<file path="src/rtl/axi4lite_cfg_master.sv">
// Bridges single cfg-bus register commands onto an AXI4-Lite master port, one transaction at a time.
// Every cmd, rsp and AXI output is driven straight from a flop.
module axi4lite_cfg_master #(
  parameter int                        CFG_AWIDTH     = 5,
  parameter int                        CFG_DWIDTH     = 32,
  parameter int                        AXI_ADDR_WIDTH = 32,
  parameter logic [AXI_ADDR_WIDTH-1:0] BASE_ADDR      = 32'h43C00000
) (
  input  logic                      i_clk,
  input  logic                      i_rst,
  input  logic [CFG_AWIDTH-1:0]     i_cmd_addr,
  input  logic [CFG_DWIDTH-1:0]     i_cmd_data,
  input  logic                      i_cmd_wr,
  input  logic                      i_cmd_valid,
  output logic                      o_cmd_ready,
  output logic [CFG_DWIDTH-1:0]     o_rsp_data,
  output logic [1:0]                o_rsp_resp,
  output logic                      o_rsp_valid,
  input  logic                      i_rsp_ready,
  output logic [AXI_ADDR_WIDTH-1:0] o_axi_awaddr,
  output logic [2:0]                o_axi_awprot,
  output logic                      o_axi_awvalid,
  input  logic                      i_axi_awready,
  output logic [CFG_DWIDTH-1:0]     o_axi_wdata,
  output logic [3:0]                o_axi_wstrb,
  output logic                      o_axi_wvalid,
  input  logic                      i_axi_wready,
  input  logic [1:0]                i_axi_bresp,
  input  logic                      i_axi_bvalid,
  output logic                      o_axi_bready,
  output logic [AXI_ADDR_WIDTH-1:0] o_axi_araddr,
  output logic [2:0]                o_axi_arprot,
  output logic                      o_axi_arvalid,
  input  logic                      i_axi_arready,
  input  logic [CFG_DWIDTH-1:0]     i_axi_rdata,
  input  logic [1:0]                i_axi_rresp,
  input  logic                      i_axi_rvalid,
  output logic                      o_axi_rready
);

  typedef enum logic [2:0] {
    S_IDLE    = 3'd0,
    S_WR_AW_W = 3'd1,
    S_WR_B    = 3'd2,
    S_RD_AR   = 3'd3,
    S_RD_R    = 3'd4,
    S_RSP     = 3'd5
  } state_t;

  state_t                    r_state;
  logic                      r_cmd_ready;
  logic                      r_awvalid;
  logic                      r_wvalid;
  logic                      r_bready;
  logic                      r_arvalid;
  logic                      r_rready;
  logic [AXI_ADDR_WIDTH-1:0] r_addr;
  logic [CFG_DWIDTH-1:0]     r_wdata;
  logic [CFG_DWIDTH-1:0]     r_rsp_data;
  logic [1:0]                r_rsp_resp;
  logic                      r_rsp_valid;

  state_t                    w_state_nxt;
  logic                      w_cmd_ready_nxt;
  logic                      w_awvalid_nxt;
  logic                      w_wvalid_nxt;
  logic                      w_bready_nxt;
  logic                      w_arvalid_nxt;
  logic                      w_rready_nxt;
  logic [AXI_ADDR_WIDTH-1:0] w_addr_nxt;
  logic [CFG_DWIDTH-1:0]     w_wdata_nxt;
  logic [CFG_DWIDTH-1:0]     w_rsp_data_nxt;
  logic [1:0]                w_rsp_resp_nxt;
  logic                      w_rsp_valid_nxt;
  logic [AXI_ADDR_WIDTH-1:0] w_offset;
  logic                      w_aw_ok;
  logic                      w_w_ok;

  // Word index to byte offset; the add below wraps modulo the AXI address width.
  assign w_offset = AXI_ADDR_WIDTH'({i_cmd_addr, 2'b00});
  // A channel is finished once its valid is low or is being accepted on this edge.
  assign w_aw_ok  = !r_awvalid || i_axi_awready;
  assign w_w_ok   = !r_wvalid  || i_axi_wready;

  always_comb begin
    w_state_nxt     = r_state;
    w_cmd_ready_nxt = r_cmd_ready;
    w_awvalid_nxt   = r_awvalid;
    w_wvalid_nxt    = r_wvalid;
    w_bready_nxt    = r_bready;
    w_arvalid_nxt   = r_arvalid;
    w_rready_nxt    = r_rready;
    w_addr_nxt      = r_addr;
    w_wdata_nxt     = r_wdata;
    w_rsp_data_nxt  = r_rsp_data;
    w_rsp_resp_nxt  = r_rsp_resp;
    w_rsp_valid_nxt = r_rsp_valid;
    case (r_state)
      S_IDLE: begin
        if (i_cmd_valid) begin
          w_cmd_ready_nxt = 1'b0;
          w_addr_nxt      = BASE_ADDR + w_offset;
          if (i_cmd_wr) begin
            w_wdata_nxt   = i_cmd_data;
            w_awvalid_nxt = 1'b1;
            w_wvalid_nxt  = 1'b1;
            w_state_nxt   = S_WR_AW_W;
          end else begin
            w_wdata_nxt   = {CFG_DWIDTH{1'b0}};
            w_arvalid_nxt = 1'b1;
            w_state_nxt   = S_RD_AR;
          end
        end else begin
          w_cmd_ready_nxt = 1'b1;
        end
      end
      S_WR_AW_W: begin
        if (r_awvalid && i_axi_awready) begin
          w_awvalid_nxt = 1'b0;
        end else begin
          w_awvalid_nxt = r_awvalid;
        end
        if (r_wvalid && i_axi_wready) begin
          w_wvalid_nxt = 1'b0;
        end else begin
          w_wvalid_nxt = r_wvalid;
        end
        if (w_aw_ok && w_w_ok) begin
          w_bready_nxt = 1'b1;
          w_state_nxt  = S_WR_B;
        end else begin
          w_state_nxt  = S_WR_AW_W;
        end
      end
      S_WR_B: begin
        if (i_axi_bvalid) begin
          w_bready_nxt    = 1'b0;
          w_rsp_data_nxt  = {CFG_DWIDTH{1'b0}};
          w_rsp_resp_nxt  = i_axi_bresp;
          w_rsp_valid_nxt = 1'b1;
          w_state_nxt     = S_RSP;
        end else begin
          w_state_nxt = S_WR_B;
        end
      end
      S_RD_AR: begin
        if (i_axi_arready) begin
          w_arvalid_nxt = 1'b0;
          w_rready_nxt  = 1'b1;
          w_state_nxt   = S_RD_R;
        end else begin
          w_state_nxt = S_RD_AR;
        end
      end
      S_RD_R: begin
        if (i_axi_rvalid) begin
          w_rready_nxt    = 1'b0;
          w_rsp_data_nxt  = i_axi_rdata;
          w_rsp_resp_nxt  = i_axi_rresp;
          w_rsp_valid_nxt = 1'b1;
          w_state_nxt     = S_RSP;
        end else begin
          w_state_nxt = S_RD_R;
        end
      end
      S_RSP: begin
        if (i_rsp_ready) begin
          w_rsp_valid_nxt = 1'b0;
          w_cmd_ready_nxt = 1'b1;
          w_state_nxt     = S_IDLE;
        end else begin
          w_state_nxt = S_RSP;
        end
      end
      default: begin
        w_state_nxt     = S_IDLE;
        w_cmd_ready_nxt = 1'b1;
        w_awvalid_nxt   = 1'b0;
        w_wvalid_nxt    = 1'b0;
        w_bready_nxt    = 1'b0;
        w_arvalid_nxt   = 1'b0;
        w_rready_nxt    = 1'b0;
        w_rsp_valid_nxt = 1'b0;
      end
    endcase
  end

  always_ff @(posedge i_clk) begin
    if (i_rst) begin
      r_state     <= S_IDLE;
      r_cmd_ready <= 1'b1;
      r_awvalid   <= 1'b0;
      r_wvalid    <= 1'b0;
      r_bready    <= 1'b0;
      r_arvalid   <= 1'b0;
      r_rready    <= 1'b0;
      r_addr      <= {AXI_ADDR_WIDTH{1'b0}};
      r_wdata     <= {CFG_DWIDTH{1'b0}};
      r_rsp_data  <= {CFG_DWIDTH{1'b0}};
      r_rsp_resp  <= 2'b00;
      r_rsp_valid <= 1'b0;
    end else begin
      r_state     <= w_state_nxt;
      r_cmd_ready <= w_cmd_ready_nxt;
      r_awvalid   <= w_awvalid_nxt;
      r_wvalid    <= w_wvalid_nxt;
      r_bready    <= w_bready_nxt;
      r_arvalid   <= w_arvalid_nxt;
      r_rready    <= w_rready_nxt;
      r_addr      <= w_addr_nxt;
      r_wdata     <= w_wdata_nxt;
      r_rsp_data  <= w_rsp_data_nxt;
      r_rsp_resp  <= w_rsp_resp_nxt;
      r_rsp_valid <= w_rsp_valid_nxt;
    end
  end

  assign o_cmd_ready   = r_cmd_ready;
  assign o_rsp_data    = r_rsp_data;
  assign o_rsp_resp    = r_rsp_resp;
  assign o_rsp_valid   = r_rsp_valid;
  assign o_axi_awaddr  = r_addr;
  assign o_axi_awprot  = 3'b000;
  assign o_axi_awvalid = r_awvalid;
  assign o_axi_wdata   = r_wdata;
  assign o_axi_wstrb   = 4'hF;
  assign o_axi_wvalid  = r_wvalid;
  assign o_axi_bready  = r_bready;
  assign o_axi_araddr  = r_addr;
  assign o_axi_arprot  = 3'b000;
  assign o_axi_arvalid = r_arvalid;
  assign o_axi_rready  = r_rready;

endmodule

</file>
<file path="config.mk">
export PLATFORM = ihp-sg13g2
export DESIGN_NAME = axi4lite_cfg_master
export DESIGN_NICKNAME = d
export VERILOG_FILES = /design/src/rtl/axi4lite_cfg_master.sv
export SDC_FILE = /design/constraint.sdc
export NUM_CORES = 1
export LEC_CHECK = 0
export BUFFER_PORTS_ARGS = -buffer_cell sg13g2_buf_1
export CORE_UTILIZATION = 45
export DETAILED_ROUTE_END_ITERATION = 8
export HOLD_SLACK_MARGIN = 0.03
export PLACE_DENSITY = 0.79
export SYNTH_ARGS = -nofsm -noshare
export SYNTH_HDL_FRONTEND = slang
export SYNTH_SLANG_ARGS = --single-unit
export TNS_END_PERCENT = 30
</file>
<file path="constraint.sdc">
create_clock -name i_clk -period 2.4 [get_ports i_clk]
set_clock_uncertainty 0.2 [all_clocks]
set_input_delay 0.12 -clock i_clk [delete_from_list [all_inputs] [get_ports i_clk]]
set_output_delay 0.12 -clock i_clk [all_outputs]
set_load 0.05 [all_outputs]
</file>
<file path="ihp-sg13g2_excerpts/config.mk">
# Excerpt of ihp-sg13g2/config.mk
# A value set with ?= is a default, which the design's own settings replace.
export DONT_USE_CELLS += \
sg13g2_lgcp_1 \
sg13g2_sighold \
sg13g2_slgcp_1 \
sg13g2_dfrbp_2
export CORE_MARGIN ?= 17.5
export PLACE_DENSITY ?= 0.65
export MIN_ROUTING_LAYER    ?= Metal2
export MAX_ROUTING_LAYER    ?= Metal5
</file>
<file path="ihp-sg13g2_excerpts/tech.lef">
# Excerpt of ihp-sg13g2/lef/sg13g2_tech.lef
LAYER Metal2
  TYPE ROUTING ;
  DIRECTION VERTICAL ;
  PITCH 0.48 ;
  WIDTH 0.20 ;
END Metal2
LAYER Metal3
  TYPE ROUTING ;
  DIRECTION HORIZONTAL ;
  PITCH 0.42 ;
  WIDTH 0.20 ;
END Metal3
LAYER Metal4
  TYPE ROUTING ;
  DIRECTION VERTICAL ;
  PITCH 0.48 ;
  WIDTH 0.20 ;
END Metal4
LAYER Metal5
  TYPE ROUTING ;
  DIRECTION HORIZONTAL ;
  PITCH 0.42 ;
  WIDTH 0.20 ;
END Metal5
# Excerpt of ihp-sg13g2/lef/sg13g2_stdcell.lef
SITE CoreSite
  CLASS CORE ;
  SIZE 0.48 BY 3.78 ;
END CoreSite
</file>
<file path="ihp-sg13g2_excerpts/setRC.tcl">
# Excerpt of ihp-sg13g2/setRC.tcl
# kohm/um and pF/um, for estimates until the routed wires are extracted.
set_layer_rc -layer Metal2 -resistance 2.53519E-03 -capacitance 1.69121E-04
set_layer_rc -layer Metal3 -resistance 1.54329E-03 -capacitance 1.82832E-04
set_layer_rc -layer Metal4 -resistance 6.31424E-04 -capacitance 1.66454E-04
set_layer_rc -layer Metal5 -resistance 6.84051E-04 -capacitance 8.57431E-05
set_wire_rc -signal -resistance 2.07259E-03 -capacitance 1.73072E-04
set_wire_rc -clock -resistance 2.48603E-03 -capacitance 1.44812E-04
</file>
<file path="ihp-sg13g2_excerpts/cells.lib">
/* Parts of the Liberty data used for synthesis and timing (excerpt, values as in the source). It
   holds, for a selection of cell families, the type with the most instances after synthesis of run
   1. Some cells of the worst setup path after layout of run 1 are included. Some of that path's
   arcs have their delay table, with only the index points near the path's slews and loads.
   Everything else is left out. */
/* ihp-sg13g2/lib/sg13g2_stdcell_typ_1p20V_25C.lib */
library (sg13g2_stdcell_typ_1p20V_25C) {
  delay_model : table_lookup;
  capacitive_load_unit (1,pf);
  leakage_power_unit : "1pW";
  time_unit : "1ns";
  voltage_unit : "1V";
  nom_temperature : 25;
  nom_voltage : 1.2;
  operating_conditions (sg13g2_stdcell_typ_1p20V_25C) {
    process : 1;
    temperature : 25;
    voltage : 1.2;
  }
  lu_table_template (TIMING_DELAY_7x7ds1) {
    variable_1 : input_net_transition;
    variable_2 : total_output_net_capacitance;
  }
  cell (sg13g2_a21oi_1) {
    area : 9.072;
    cell_leakage_power : 114.477;
    pin (Y) {
      direction : "output";
      function : "!((A1*A2)+B1)";
      timing () {
        related_pin : "A2";
        timing_sense : negative_unate;
        timing_type : combinational;
        cell_rise (TIMING_DELAY_7x7ds1) {
          index_1 ("0.0186, 0.0966");
          index_2 ("0.001, 0.0234, 0.039");
          values ( \
            "0.0549455, 0.186451, 0.276798", \
            "0.0831245, 0.219637, 0.310125" \
          );
        }
      }
    }
    pin (A1) {
      direction : "input";
      capacitance : 0.00301392;
      rise_capacitance : 0.00298592;
      fall_capacitance : 0.00304192;
    }
    pin (A2) {
      direction : "input";
      capacitance : 0.00304949;
      rise_capacitance : 0.00309582;
      fall_capacitance : 0.00300316;
    }
    pin (B1) {
      direction : "input";
      capacitance : 0.00287829;
      rise_capacitance : 0.0029488;
      fall_capacitance : 0.00280779;
    }
  }
  cell (sg13g2_and2_1) {
    area : 9.072;
    pin (X) {
      direction : "output";
      function : "(A*B)";
      timing () {
        related_pin : "B";
        timing_sense : positive_unate;
        timing_type : combinational;
        cell_rise (TIMING_DELAY_7x7ds1) {
          index_1 ("0.0186, 0.0966, 0.174");
          index_2 ("0.001, 0.0234, 0.039");
          values ( \
            "0.0708644, 0.139707, 0.183297", \
            "0.101782, 0.171414, 0.21506", \
            "0.12286, 0.19369, 0.237393" \
          );
        }
      }
    }
    pin (A) {
      direction : "input";
      capacitance : 0.00254256;
      rise_capacitance : 0.00254437;
      fall_capacitance : 0.00254074;
    }
    pin (B) {
      direction : "input";
      capacitance : 0.00253612;
      rise_capacitance : 0.0025895;
      fall_capacitance : 0.00248274;
    }
  }
  cell (sg13g2_buf_1) {
    area : 7.2576;
    cell_leakage_power : 110.317;
    pin (X) {
      direction : "output";
      function : "A";
      timing () {
        related_pin : "A";
        timing_sense : positive_unate;
        timing_type : combinational;
        cell_rise (TIMING_DELAY_7x7ds1) {
          index_1 ("0.0186, 0.0966");
          index_2 ("0.001, 0.0234, 0.039");
          values ( \
            "0.0497009, 0.115315, 0.158891", \
            "0.0829743, 0.149228, 0.192875" \
          );
        }
      }
    }
    pin (A) {
      direction : "input";
      capacitance : 0.00226339;
      rise_capacitance : 0.00229273;
      fall_capacitance : 0.00223405;
    }
  }
  cell (sg13g2_dfrbpq_1) {
    area : 48.9888;
    cell_leakage_power : 510.516;
    pin (Q) {
      direction : "output";
      function : "IQ";
      timing () {
        related_pin : "CLK";
        timing_sense : non_unate;
        timing_type : rising_edge;
        cell_fall (TIMING_DELAY_7x7ds1) {
          index_1 ("0.0186, 0.0966, 0.174");
          index_2 ("0.001, 0.0234, 0.039");
          values ( \
            "0.154285, 0.209118, 0.243731", \
            "0.191894, 0.246853, 0.281603", \
            "0.217177, 0.272107, 0.306819" \
          );
        }
      }
    }
    pin (CLK) {
      direction : "input";
      capacitance : 0.00276968;
      rise_capacitance : 0.00296935;
      fall_capacitance : 0.00253673;
    }
    pin (D) {
      direction : "input";
      capacitance : 0.00141962;
      rise_capacitance : 0.00140953;
      fall_capacitance : 0.00142972;
    }
    pin (RESET_B) {
      direction : "input";
      capacitance : 0.00508666;
      rise_capacitance : 0.00509659;
      fall_capacitance : 0.00507838;
    }
    ff (IQ,IQN) {
      clear : "RESET_B'";
      clocked_on : "CLK";
      next_state : "D";
    }
  }
  cell (sg13g2_nand2_1) {
    area : 7.2576;
    cell_leakage_power : 81.2456;
    pin (Y) {
      direction : "output";
      function : "!(A*B)";
    }
    pin (A) {
      direction : "input";
      capacitance : 0.00288593;
      rise_capacitance : 0.00292764;
      fall_capacitance : 0.00284422;
    }
    pin (B) {
      direction : "input";
      capacitance : 0.00297812;
      rise_capacitance : 0.00309603;
      fall_capacitance : 0.0028602;
    }
  }
  cell (sg13g2_nand3_1) {
    area : 9.072;
    pin (Y) {
      direction : "output";
      function : "!(A*B*C)";
      timing () {
        related_pin : "C";
        timing_sense : negative_unate;
        timing_type : combinational;
        cell_fall (TIMING_DELAY_7x7ds1) {
          index_1 ("0.0186, 0.0966, 0.174");
          index_2 ("0.001, 0.0234, 0.039");
          values ( \
            "0.0571511, 0.192513, 0.285443", \
            "0.0828929, 0.223763, 0.317191", \
            "0.099889, 0.250183, 0.344842" \
          );
        }
      }
    }
    pin (A) {
      direction : "input";
      capacitance : 0.00287977;
      rise_capacitance : 0.00291574;
      fall_capacitance : 0.0028438;
    }
    pin (B) {
      direction : "input";
      capacitance : 0.00300949;
      rise_capacitance : 0.00311491;
      fall_capacitance : 0.00290407;
    }
    pin (C) {
      direction : "input";
      capacitance : 0.00297917;
      rise_capacitance : 0.00310025;
      fall_capacitance : 0.00285809;
    }
  }
  cell (sg13g2_nor3_2) {
    area : 16.3296;
    pin (Y) {
      direction : "output";
      function : "!(A+B+C)";
      timing () {
        related_pin : "A";
        timing_sense : negative_unate;
        timing_type : combinational;
        cell_rise (TIMING_DELAY_7x7ds1) {
          index_1 ("0.0186, 0.0966");
          index_2 ("0.001, 0.0468");
          values ( \
            "0.0698204, 0.274513", \
            "0.0948904, 0.301871" \
          );
        }
      }
    }
    pin (A) {
      direction : "input";
      capacitance : 0.00575969;
      rise_capacitance : 0.00569391;
      fall_capacitance : 0.00582547;
    }
    pin (B) {
      direction : "input";
      capacitance : 0.0057518;
      rise_capacitance : 0.00575015;
      fall_capacitance : 0.00575344;
    }
    pin (C) {
      direction : "input";
      capacitance : 0.00557185;
      rise_capacitance : 0.00574315;
      fall_capacitance : 0.00540054;
    }
  }
}
</file>
* The excerpt's cells in the synthesized netlist of run 1
** Instances and area
- dfrbpq_1 :: count 82, area of all instances 4017.1 sq um
- buf_1 :: count 79, area of all instances 573.4 sq um
- nand2_1 :: count 53, area of all instances 384.7 sq um
- a21oi_1 :: count 50, area of all instances 453.6 sq um
- nand3_1 :: count 40, area of all instances 362.9 sq um
- and2_1 :: count 3, area of all instances 27.2 sq um
- nor3_2 :: count 1, area of all instances 16.3 sq um
- other types (20) :: count 137, area of all instances 1421.2 sq um
- total :: count 445, area of all instances 7256.3 sq um

* Cell delays on the worst setup path of the routed design of run 1
Extracted parasitics: loads include the wires, and delays are computed at the effective capacitance, not at the whole load.
** Start of the path
- Kind :: register to register
- Clock arrival at the launching flip-flop :: 0.3250 ns
** Arc by arc
- dfrbpq_1 :: arc CLK to Q, edges rise to fall, input wire delay 0.0000 ns, input slew 0.0344 ns, load capacitance 0.0232 pF, arc delay 0.2161 ns
- nor3_2 :: arc A to Y, edges fall to rise, input wire delay 0.0002 ns, input slew 0.0773 ns, load capacitance 0.0166 pF, arc delay 0.1588 ns
- and2_1 :: arc B to X, edges rise to rise, input wire delay 0.0002 ns, input slew 0.1379 ns, load capacitance 0.0272 pF, arc delay 0.1937 ns
- buf_2 :: arc A to X, edges rise to rise, input wire delay 0.0001 ns, input slew 0.1183 ns, load capacitance 0.0364 pF, arc delay 0.1552 ns
- buf_1 :: arc A to X, edges rise to rise, input wire delay 0.0006 ns, input slew 0.0847 ns, load capacitance 0.0262 pF, arc delay 0.1518 ns
- nand3_1 :: arc C to Y, edges rise to fall, input wire delay 0.0001 ns, input slew 0.1129 ns, load capacitance 0.0059 pF, arc delay 0.1175 ns
- dlygate4sd3_1 :: arc A to X, edges fall to fall, input wire delay 0.0001 ns, input slew 0.0893 ns, load capacitance 0.0078 pF, arc delay 0.4218 ns
- a21oi_1 :: arc A2 to Y, edges fall to rise, input wire delay 0.0001 ns, input slew 0.0503 ns, load capacitance 0.0104 pF, arc delay 0.1223 ns
- dlygate4sd3_1 :: arc A to X, edges rise to rise, input wire delay 0.0002 ns, input slew 0.1230 ns, load capacitance 0.0066 pF, arc delay 0.4153 ns
** At the end point
- Data arrival time :: 2.2791 ns
- Required time :: 2.4069 ns
- Slack :: 0.1278 ns

==> out/summary.txt, run 1 <==
outcome = finished, violations left
violated checks = max-fanout violations
power density over the cells = 338 nW/um^2
post-DR wirelength/cell = 25.3 microns
synth cell count leaders = dfrbpq_1, buf_1, nand2_1
RSZ-0062 raised after global routing = false
# Max-Cap Violations = 0
Placed Cells = 692
prevailing post-synth register cell = dfrbpq_1
main combinational cell family by area after synthesis = simple AND/OR/NAND/NOR gates
critical path, cell by cell = nor3_2 -> and2_1 -> buf_2 -> buf_1 -> nand3_1 -> dlygate4sd3_1 -> a21oi_1 -> dlygate4sd3_1
Worst Hold Slack = 44.2 ps
Finish-stage setup viols = 0
Fmax achieved = 440 MHz
port bufs = 175
Yosys reg bits = 82
Starting Density = 45.9%
Post-Syn Area = 7260 sq um
Metal3 Use GR = 14.4%
Finished Layout Cells = 834
global-route layer with the greatest usage = Metal2
Die Ht = 162 microns
Required @ worst endpoint = 2410 ps
mux cell area share after synthesis = 0.250%
area occupied by multi-input gates = 2220 sq um
setup repair bufs after CTS = 0
Final ANT Viol Nets = 0
Reg area = 4020 sq um
Final period util = 94.7%
HP Class = input port to flop
Ports = 230
delay of the slowest critical-path stage = 420 ps
syn_area_per_cell = 16.3 sq um
vias post-DR = 4263
Worst VDD drop = 0.00360 V
WL Metal2 = 11.6 mm
die width = 162 microns
Hold Fails Final Rpt = 0
crit path max fanout = 7
Metal4 wire length = 1.37 mm
clock slew at reported path FFs = 40 ps
clock sink count = 82
vias in the first global route = 4223
htree depth = 4
fin area = 11100 sq um
post-synthesis sequential area ratio = 55.4%
Synth-to-Final Area Change = 53.1%
post-synth cell types = 27
Slew Limit Fails = 0
first drt pass iteration count = 5
Worst Path Arrival = 2280 ps
antenna violations before repair = 0
Total Routed Length = 21.1 mm
CTS Buf Count = 17
worst slew pin tran = 335 ps
Pleak = 374 nW
fill count = 728
RePlAce Congestion = 0.584
Max-slew headroom = 86.6%
worst-skew pair later-pin latency = 330 ps
# rows = 33
share of cells above drive strength 1 = 2.40%
xor and xnor fraction of the mapped netlist area = 0%
WL Metal3 = 8.11 mm
CTS tree = done
DR iter-0 viols = 320
CP max stage cell = dlygate4sd3_1
n_taps = 0
CTS max path bufs = 2
CP bufs+invs = 4
total gr overflow = 0
Post-DP Area = 8830 sq um
most used cell, CP = dlygate4sd3_1
GRT Metal4 Usage = 0.604%
Area contributors post-synth = dfrbpq_1, buf_1, a21oi_1, nand2_1, a22oi_1
die area = 26200 sq um
diode count = 0
Synth Warn # = 1
area leader, netlist = dfrbpq_1
Compound-Gate Fraction of Synth Area = 13.1%
Final min period = 2270 ps
CP startpoint kind = flop
fraction of the mapped netlist area in simple logic gates = 17.2%
GRT Total Usage = 10.7%
count leader, synth = dfrbpq_1
share of the synthesized area in the top cell type = 55.4%
type of the worst setup path = flop to flop
first-pass GRT wire length = 31.8 mm
Worst path top cell family by delay = buffers and inverters
# nets final = 905
Sum Neg Setup Slack = 0 ps
Critical Path End Type = flop
max-fanout violation count = 1
Post-Synthesis Cells = 445
hpwl dp = 14.4 mm
Vias/cell = 5.11
root buf cell = buf_4
post-route DRC violation count = 0
Metal2 Resource Use GR = 29.8%
core footprint = 15800 sq um
largest net degree at the start of global routing = 17
## final cells by class
type	count	share of cell area (%)
Tie cell	136	8.88
Clock inverter	14	0.686
Sequential cell	82	36.1
Timing Repair Buffer	327	30.4
Clock buffer	17	3.53
Inverter	7	0.343
Multi-Input combinational cell	251	20.0
## routing by layer
metal,share of wire (%),vias up
Metal4,6.5,0
Metal3,38,211
Metal1,-,2126
Metal5,0,-
Metal2,55,1926
## path summary, 6_finish.rpt
kind | start | slack, ps | endpoint | cells past startpoint
setup / recovery | r_state[2]$_SDFFE_PP0P_ | 130 | o_axi_wdata[15]$_SDFFE_PP0P_ | 8
hold / removal | i_cmd_wr | 40 | o_axi_wdata[25]$_SDFFE_PP0P_ | 4
hold reg to reg | o_axi_wdata[27]$_SDFFE_PP0P_ | 100 | o_axi_wdata[27]$_SDFFE_PP0P_ | 2
setup reg to reg | r_state[2]$_SDFFE_PP0P_ | 130 | o_axi_wdata[15]$_SDFFE_PP0P_ | 8
## tightest hold or removal path, cell delays in order
cell and delay (ps):
buf_1 120, buf_1 170, nand3_1 60, a21oi_1 50
## state kept, by name, summed over array words and instances, names as in the netlist, 2 cells and up
register / cells
o_rsp_data: 32
o_rsp_resp: 2
r_state: 3
o_axi_wdata: 32
o_axi_araddr: 6
## through the flow
stage                     util, %  power [mW]  worst slack [ps]
after CTS                    70.3        3.75               246
after global placement       55.9        2.72               977
after global routing         70.3        3.91              6.82
after detailed placement     55.9        2.73               882
after floorplan                 -        2.65              1280
final                        70.3        3.75               128
## cells in the final DEF, fill, tap and decap left out, drive strengths merged
| master | n |
|---|---|
| and2 | 3 |
| inv | 21 |
| nor2b | 3 |
| a221oi | 2 |
| nor3 | 3 |
| or2 | 2 |
| a21o | 3 |
| nand4 | 1 |
| nand2b | 8 |
| nor4 | 1 |
| nand3b | 1 |
| dlygate4sd3 | 111 |
| nor2 | 39 |
| tielo | 50 |
| o21ai | 7 |
| dfrbpq | 82 |
| tiehi | 86 |
| a21oi | 50 |
| a22oi | 34 |
| buf | 233 |
| mux2 | 1 |
| nand2 | 53 |
| nand3 | 40 |
## where the power goes
group	switching [mW]	internal, mW
combinational	0.579	0.272
sequential	0.0381	1.98
clock	0.370	0.519
total	0.987	2.77
## cells by family after synthesis
kind of cell / Yosys count
and+or+nand+nor: 154
buffers and inverters: 110
AOI/OAI and AO/OA: 96
DFF: 82
other: 2
muxes: 1
## timing repair
item | in CTS | in global routing
gates resized for setup | 0 | 1
endpoints found under the hold margin | 81 | 0
hold buffers | 111 | 0
endpoints found under the setup margin | 0 | 1
Power figures use the tool's default switching activity.
==> inputs of run 2 (changes only) <==
--- a/config.mk
+++ b/config.mk
@@ -5,12 +5,13 @@
 export SDC_FILE = /design/constraint.sdc
 export NUM_CORES = 1
 export LEC_CHECK = 0
+export ABC_AREA = 1
 export BUFFER_PORTS_ARGS = -buffer_cell sg13g2_buf_1
 export CORE_UTILIZATION = 45
 export DETAILED_ROUTE_END_ITERATION = 8
 export HOLD_SLACK_MARGIN = 0.03
-export PLACE_DENSITY = 0.79
+export PLACE_DENSITY = 0.91
 export SYNTH_ARGS = -nofsm -noshare
 export SYNTH_HDL_FRONTEND = slang
 export SYNTH_SLANG_ARGS = --single-unit
-export TNS_END_PERCENT = 30
+export TNS_END_PERCENT = 100
==> out/summary.txt, run 2 <==
Compound-Gate Fraction of Synth Area = 12.2% (-0.94 points)
Pleak = 335 nW (-11%)
largest net degree at the start of global routing = 17 (unchanged)
Total Routed Length = 21.2 mm (+0.39%)
post-DR wirelength/cell = 24.9 microns (-1.5%)
die width = 161 microns (-0.92%)
root buf cell = buf_4
outcome = finished, violations left
post-synthesis sequential area ratio = 56.7% (+1.3 points)
type of the worst setup path = flop to flop
Worst path top cell family by delay = buffers and inverters
worst-skew pair later-pin latency = 330 ps (about the same)
crit path launch = r_state[1]$_SDFFE_PP0P_
Finished Layout Cells = 850 (+1.9%)
Die Ht = 161 microns (-0.92%)
Fmax achieved = 475 MHz (+7.9%)
post-route DRC violation count = 0 (unchanged)
Worst Hold Slack = 28.6 ps (-15.5 ps)
first drt pass iteration count = 4 (-1)
core footprint = 15100 sq um (-4.5%)
power density over the cells = 402 nW/um^2 (+19%)
Final min period = 2110 ps (-166 ps)
Finish-stage setup viols = 0 (unchanged)
Synth-to-Final Area Change = 55.5%
Hold Fails Final Rpt = 0 (unchanged)
Comb pwr share = 31.0% (+8.3 points)
port bufs = 175 (unchanged)
n_taps = 0 (unchanged)
Post-Synthesis Cells = 463 (+4.0%)
Yosys reg bits = 82 (unchanged)
Layout Utilization = 73.0% (+2.7 points)
most frequent cells in the layout = buf_1, dlygate4sd3_1, nand2_1
Pwr Total = 4.43 mW (+18%)
first-pass GRT wire length = 31.6 mm (-0.54%)
Sw Share = 31.8% (+5.5 points)
# nets final = 921 (+1.8%)
sequential power share = 48.7% (-5.0 points)
Worst VDD drop = 0.00949 V (+160%)
area occupied by multi-input gates = 2200 sq um (-1.1%)
Hold Crit Start = i_rst
CTS tree = done
DR iter-0 viols = 334 (+4.4%)
synth cell count leaders = buf_1, nand2_1, dfrbpq_1
critical path, cell by cell = inv_1 -> nor3_1 -> nor2_1 -> nor2_1 -> inv_1 -> buf_1 -> buf_1 -> nand2_1 -> a21oi_1 -> dlygate4sd3_1
syn_area_per_cell = 15.3 sq um (-6.1%)
# rows = 32 (-3.0%)
Sum Neg Setup Slack = 0 ps (unchanged)
Psw = 1.41 mW (+43%)
diode count = 0 (unchanged)
mux cell area share after synthesis = 0% (-0.25 points)
share of cells above drive strength 1 = 2.71% (+0.31 points)
post-synth cell types = 22 (-19%)
Area contributors post-synth = dfrbpq_1, buf_1, nand2_1, nor2_1, a21oi_1
HP Class = input port to flop
RePlAce Congestion = 0.569 (-2.6%)
CTS max path bufs = 2 (unchanged)
clock slew at reported path FFs = 30 ps (about the same)
GRT Total Usage = 11.0% (+0.26 points)
fill count = 662 (-9.1%)
area leader, netlist = dfrbpq_1
Worst Path Arrival = 2120 ps (-160 ps)
htree depth = 4 (unchanged)
Post-CTS Resized = 0 (unchanged)
Slew Limit Fails = 0 (unchanged)
CP startpoint kind = flop
Post-Syn Area = 7090 sq um (-2.3%)
Final period util = 87.7% (-6.9 points)
most common cell after layout, fill and taps aside = buf_1
clock sink count = 82 (unchanged)
Synth Warn # = 1 (unchanged)
RSZ-0062 raised after global routing = false
FF-to-FF Start = r_state[1]$_SDFFE_PP0P_
r2r setup slk = 290 ps (+170 ps)
delay of the slowest critical-path stage = 400 ps (-20 ps)
crit path max fanout = 8 (+1)
antenna violations before repair = 0 (unchanged)
Placed Cells = 715 (+3.3%)
Critical Path End Type = flop
CP max stage cell = dlygate4sd3_1
Starting Density = 47.0% (+1.0 points)
# Max-Cap Violations = 0 (unchanged)
clock power share = 20.2% (-3.5 points)
Max-slew headroom = 88.0% (+1.4 points)
vias post-DR = 4326 (+1.5%)
fraction of the mapped netlist area in simple logic gates = 18.8% (+1.6 points)
prevailing post-synth register cell = dfrbpq_1
worst slew pin tran = 301 ps (-34.5 ps)
max-fanout violation count = 1 (unchanged)
Vias/cell = 5.09 (-0.43%)
CTS Buf Count = 17 (unchanged)
xor and xnor fraction of the mapped netlist area = 0% (unchanged)
vias in the first global route = 4229 (+0.14%)
hpwl dp = 14.7 mm (+2.2%)
violated checks = max-fanout violations
CP bufs+invs = 5 (+1)
main combinational cell family by area after synthesis = simple AND/OR/NAND/NOR gates
Required @ worst endpoint = 2410 ps (about the same)
Final ANT Viol Nets = 0 (unchanged)
Reg area = 4020 sq um (unchanged)
cell internal pwr = 3.02 mW (+9.1%)
total gr overflow = 0 (unchanged)
die area = 25800 sq um (-1.8%)
share of the synthesized area in the top cell type = 56.7% (+1.3 points)
Ports = 230 (unchanged)
[run 2: cell count changes after synthesis, sizes merged, moves of 7 or more]
| cell | before | now |
|---|---|---|
| nand3 | 40 | 10 |
| nand2 | 53 | 89 |
| nand2b | 8 | 1 |
| buf | 103 | 92 |
| nor2 | 39 | 61 |
| inv | 7 | 23 |
[run 2: through the flow]
stage          instance area, sq um  setup WS (ps)
2_1_floorplan                  8060           1110
3_3_place_gp                   8860            778
3_5_place_dp                   8860            673
4_1_cts                       11000            391
5_1_grt                       11000            148
6_report                      11000            294
[run 2: logic make-up after synthesis]
logic type             after synthesis
and+or+nand+nor                    175
buffers and inverters              115
AOI/OAI and AO/OA                   89
DFF                                 82
other                                2
[run 2: timing repair]
action | 4_1_cts | 5_1_grt
setup buffers | 0 | 0
hold buffers | 104 | 0
hold endpoints to repair | 81 | 0
[run 2: path summary, 6_finish.rpt]
| kind | endpoint | cells after the start |
|---|---|---|
| worst max-delay path | o_rsp_data[29]$_SDFFE_PP0P_ | 10 |
| worst min-delay path | o_rsp_data[31]$_SDFFE_PP0P_ | 3 |
| worst max register to register | o_rsp_data[29]$_SDFFE_PP0P_ | 10 |
| worst min register to register | o_rsp_valid$_SDFFE_PP0P_ | 2 |
[run 2: tightest hold or removal path, delay by kind of cell]
kind / cells / cell delay [ps]
buf+inv: 2 / 310
compound gates: 1 / 60
[run 2: power by group through the flow]
stage | Sequential, mW | Combinational (mW) | Clock (mW)
after floorplan | 2.41 | 0.672 | 0
after global placement | 2.17 | 1.11 | 0
after detailed placement | 2.17 | 1.14 | 0
after CTS | 2.15 | 1.32 | 0.912
after global routing | 2.17 | 1.47 | 0.967
final | 2.16 | 1.37 | 0.896
[run 2: layout make-up]
type,count,area share [%]
multi-input cells,264,19.9
tie cells,136,8.95
clock buffers,17,3.55
clock inverters,14,0.691
flip-flops and latches,82,36.4
repair buffers,314,29.2
inverters,23,1.20
[run 2: per-layer routing]
layer / GRT usage [%] / up-vias / wire length, microns
Metal2: 33.2 / 1960 / 12700
Metal5: 0 / - / 0
Metal4: 1.23 / 0 / 1780
Metal1: - / 2123 / -
Metal3: 12.2 / 243 / 6680
==> inputs of run 3 (changes only) <==
--- a/config.mk
+++ b/config.mk
@@ -9,6 +9,7 @@
 export BUFFER_PORTS_ARGS = -buffer_cell sg13g2_buf_1
 export CORE_UTILIZATION = 45
 export DETAILED_ROUTE_END_ITERATION = 8
+export GPL_TIMING_DRIVEN = 0
 export HOLD_SLACK_MARGIN = 0.03
 export PLACE_DENSITY = 0.91
 export SYNTH_ARGS = -nofsm -noshare
==> out/summary.txt, run 3 (synthesized netlist as in run 2, its figures left out) <==
outcome = finished, violations left
violated checks = max-fanout violations
Fmax achieved = 453 MHz (-4.7%)
most used cell, CP = buf_1
hpwl dp = 15.0 mm (+1.5%)
Critical Path End Type = flop
diode count = 0 (unchanged)
share of cells above drive strength 1 = 3.00% (+0.29 points)
setup repair bufs after CTS = 0 (unchanged)
worst-skew pair later-pin latency = 330 ps (about the same)
crit path max fanout = 8 (unchanged)
# nets final = 1005 (+9.1%)
first-pass GRT wire length = 32.2 mm (+2.0%)
HP Class = flop to flop
GRT Total Usage = 11.3% (+0.27 points)
most common cell after layout, fill and taps aside = buf_1
htree depth = 4 (unchanged)
r2r setup slk = 190 ps (-100 ps)
vias post-DR = 4484 (+3.7%)
WL Metal3 = 7.28 mm (+9.0%)
clock sink count = 82 (unchanged)
fill count = 642 (-3.0%)
root buf cell = buf_4
Worst VDD drop = 0.00817 V (-14%)
clock slew at reported path FFs = 40 ps (about the same)
Hold Fails Final Rpt = 0 (unchanged)
CTS Buf Count = 17 (unchanged)
port bufs = 174 (-0.57%)
Worst Hold Slack = 96.5 ps (+67.9 ps)
CP max stage cell = dlygate4sd3_1
DR iter-0 viols = 320 (-4.2%)
worst slew pin tran = 252 ps (-48.6 ps)
delay of the slowest critical-path stage = 400 ps (about the same)
die width = 161 microns (unchanged)
Final ANT Viol Nets = 0 (unchanged)
CP startpoint kind = flop
power density over the cells = 383 nW/um^2 (-4.6%)
WL Metal2 = 13.1 mm (+3.1%)
antenna violations before repair = 0 (unchanged)
post-route DRC violation count = 0 (unchanged)
RePlAce Congestion = 0.562 (-1.2%)
core footprint = 15100 sq um (unchanged)
Die Ht = 161 microns (unchanged)
Total Routed Length = 21.8 mm (+3.0%)
CTS tree = done
Pleak = 299 nW (-11%)
Finish-stage setup viols = 0 (unchanged)
largest net degree at the start of global routing = 17 (unchanged)
total gr overflow = 0 (unchanged)
Worst Path Arrival = 2210 ps (+90 ps)
Post-CTS Resized = 0 (unchanged)
type of the worst setup path = flop to flop
post-DR wirelength/cell = 23.3 microns (-6.2%)
Required @ worst endpoint = 2400 ps (about the same)
# rows = 32 (unchanged)
CTS Hold Bufs = 107 (+2.9%)
CTS max path bufs = 2 (unchanged)
Final min period = 2210 ps (+103 ps)
Final period util = 92.1% (+4.3 points)
critical path, cell by cell = buf_2 -> buf_1 -> inv_2 -> nand2_2 -> inv_4 -> nand2_2 -> buf_4 -> buf_1 -> buf_1 -> buf_1 -> a22oi_1 -> dlygate4sd3_1 -> nor2_1
most frequent cells in the layout = buf_1, dlygate4sd3_1, nand2_1
Metal4 wire length = 1.40 mm (-21%)
Starting Density = 47.0% (unchanged)
max-fanout violation count = 1 (unchanged)
Sum Neg Setup Slack = 0 ps (unchanged)
Max-slew headroom = 90.0% (+1.9 points)
Slew Limit Fails = 0 (unchanged)
Vias/cell = 4.80 (-5.7%)
RSZ-0062 raised after global routing = false
Synth-to-Final Area Change = 65.3%
vias in the first global route = 4357 (+3.0%)
# Max-Cap Violations = 0 (unchanged)
Ports = 230 (unchanged)
n_taps = 0 (unchanged)
first drt pass iteration count = 4 (unchanged)
die area = 25800 sq um (unchanged)
## run 3: cell count changes in the layout (fill, tap and decap cells not counted)
cell,before,now
buf_1,210,286
buf_8,16,19
dlygate4sd3_1,104,107
buf_2,0,1
buf_4,1,2
## run 3: per-stage QoR
step	setup WS [ps]	util (%)	area (sq um)	std cells	power (mW)
floorplan	1110	-	8060	597	3.09
global placement	916	61.8	9320	771	3.35
detailed placement	526	63.0	9510	796	3.40
CTS	269	77.6	11700	934	4.46
global route	86.9	77.6	11700	934	4.69
finish	191	77.6	11700	934	4.49
## run 3: layout make-up
| type | instances | area, sq um | share of cell area (%) |
|---|---|---|---|
| Clock inverter | 14 | 76.2 | 0.650 |
| Multi-Input combinational cell | 264 | 2200 | 18.8 |
| Inverter | 23 | 132 | 1.13 |
| Clock buffer | 17 | 392 | 3.34 |
| Sequential cell | 82 | 4020 | 34.3 |
| Buffer | 92 | 726 | 6.19 |
| Tie cell | 136 | 987 | 8.42 |
| Timing Repair Buffer | 306 | 3190 | 27.2 |
## run 3: final timing paths
kind,cells past startpoint,endpoint,from
worst max register to register,13,o_axi_wdata[12]$_SDFFE_PP0P_,r_state[2]$_SDFFE_PP0P_
worst max-delay path,13,o_axi_wdata[12]$_SDFFE_PP0P_,r_state[2]$_SDFFE_PP0P_
worst min-delay path,2,o_axi_araddr[5]$_SDFFE_PP0P_,o_axi_araddr[5]$_SDFFE_PP0P_
worst min register to register,2,o_axi_araddr[5]$_SDFFE_PP0P_,o_axi_araddr[5]$_SDFFE_PP0P_
## run 3: worst max-delay path, delay by kind of cell, from the launching register on
family          cells  cell delay [ps]
compound gates      1              110
buf+inv             9             1390
flops               1              170
simple gates        3              210
## run 3: per-layer routing
layer	global-route usage, %	up-vias	share of wire (%)
Metal3	13.2	185	33
Metal4	0.685	2	6.4
Metal2	33.8	1995	60
Metal1	-	2302	-
Metal5	0	-	0.087
## run 3: where the power goes
group	internal, mW	switching [mW]
Combinational	0.478	0.966
Sequential	2.09	0.0690
Clock	0.520	0.375
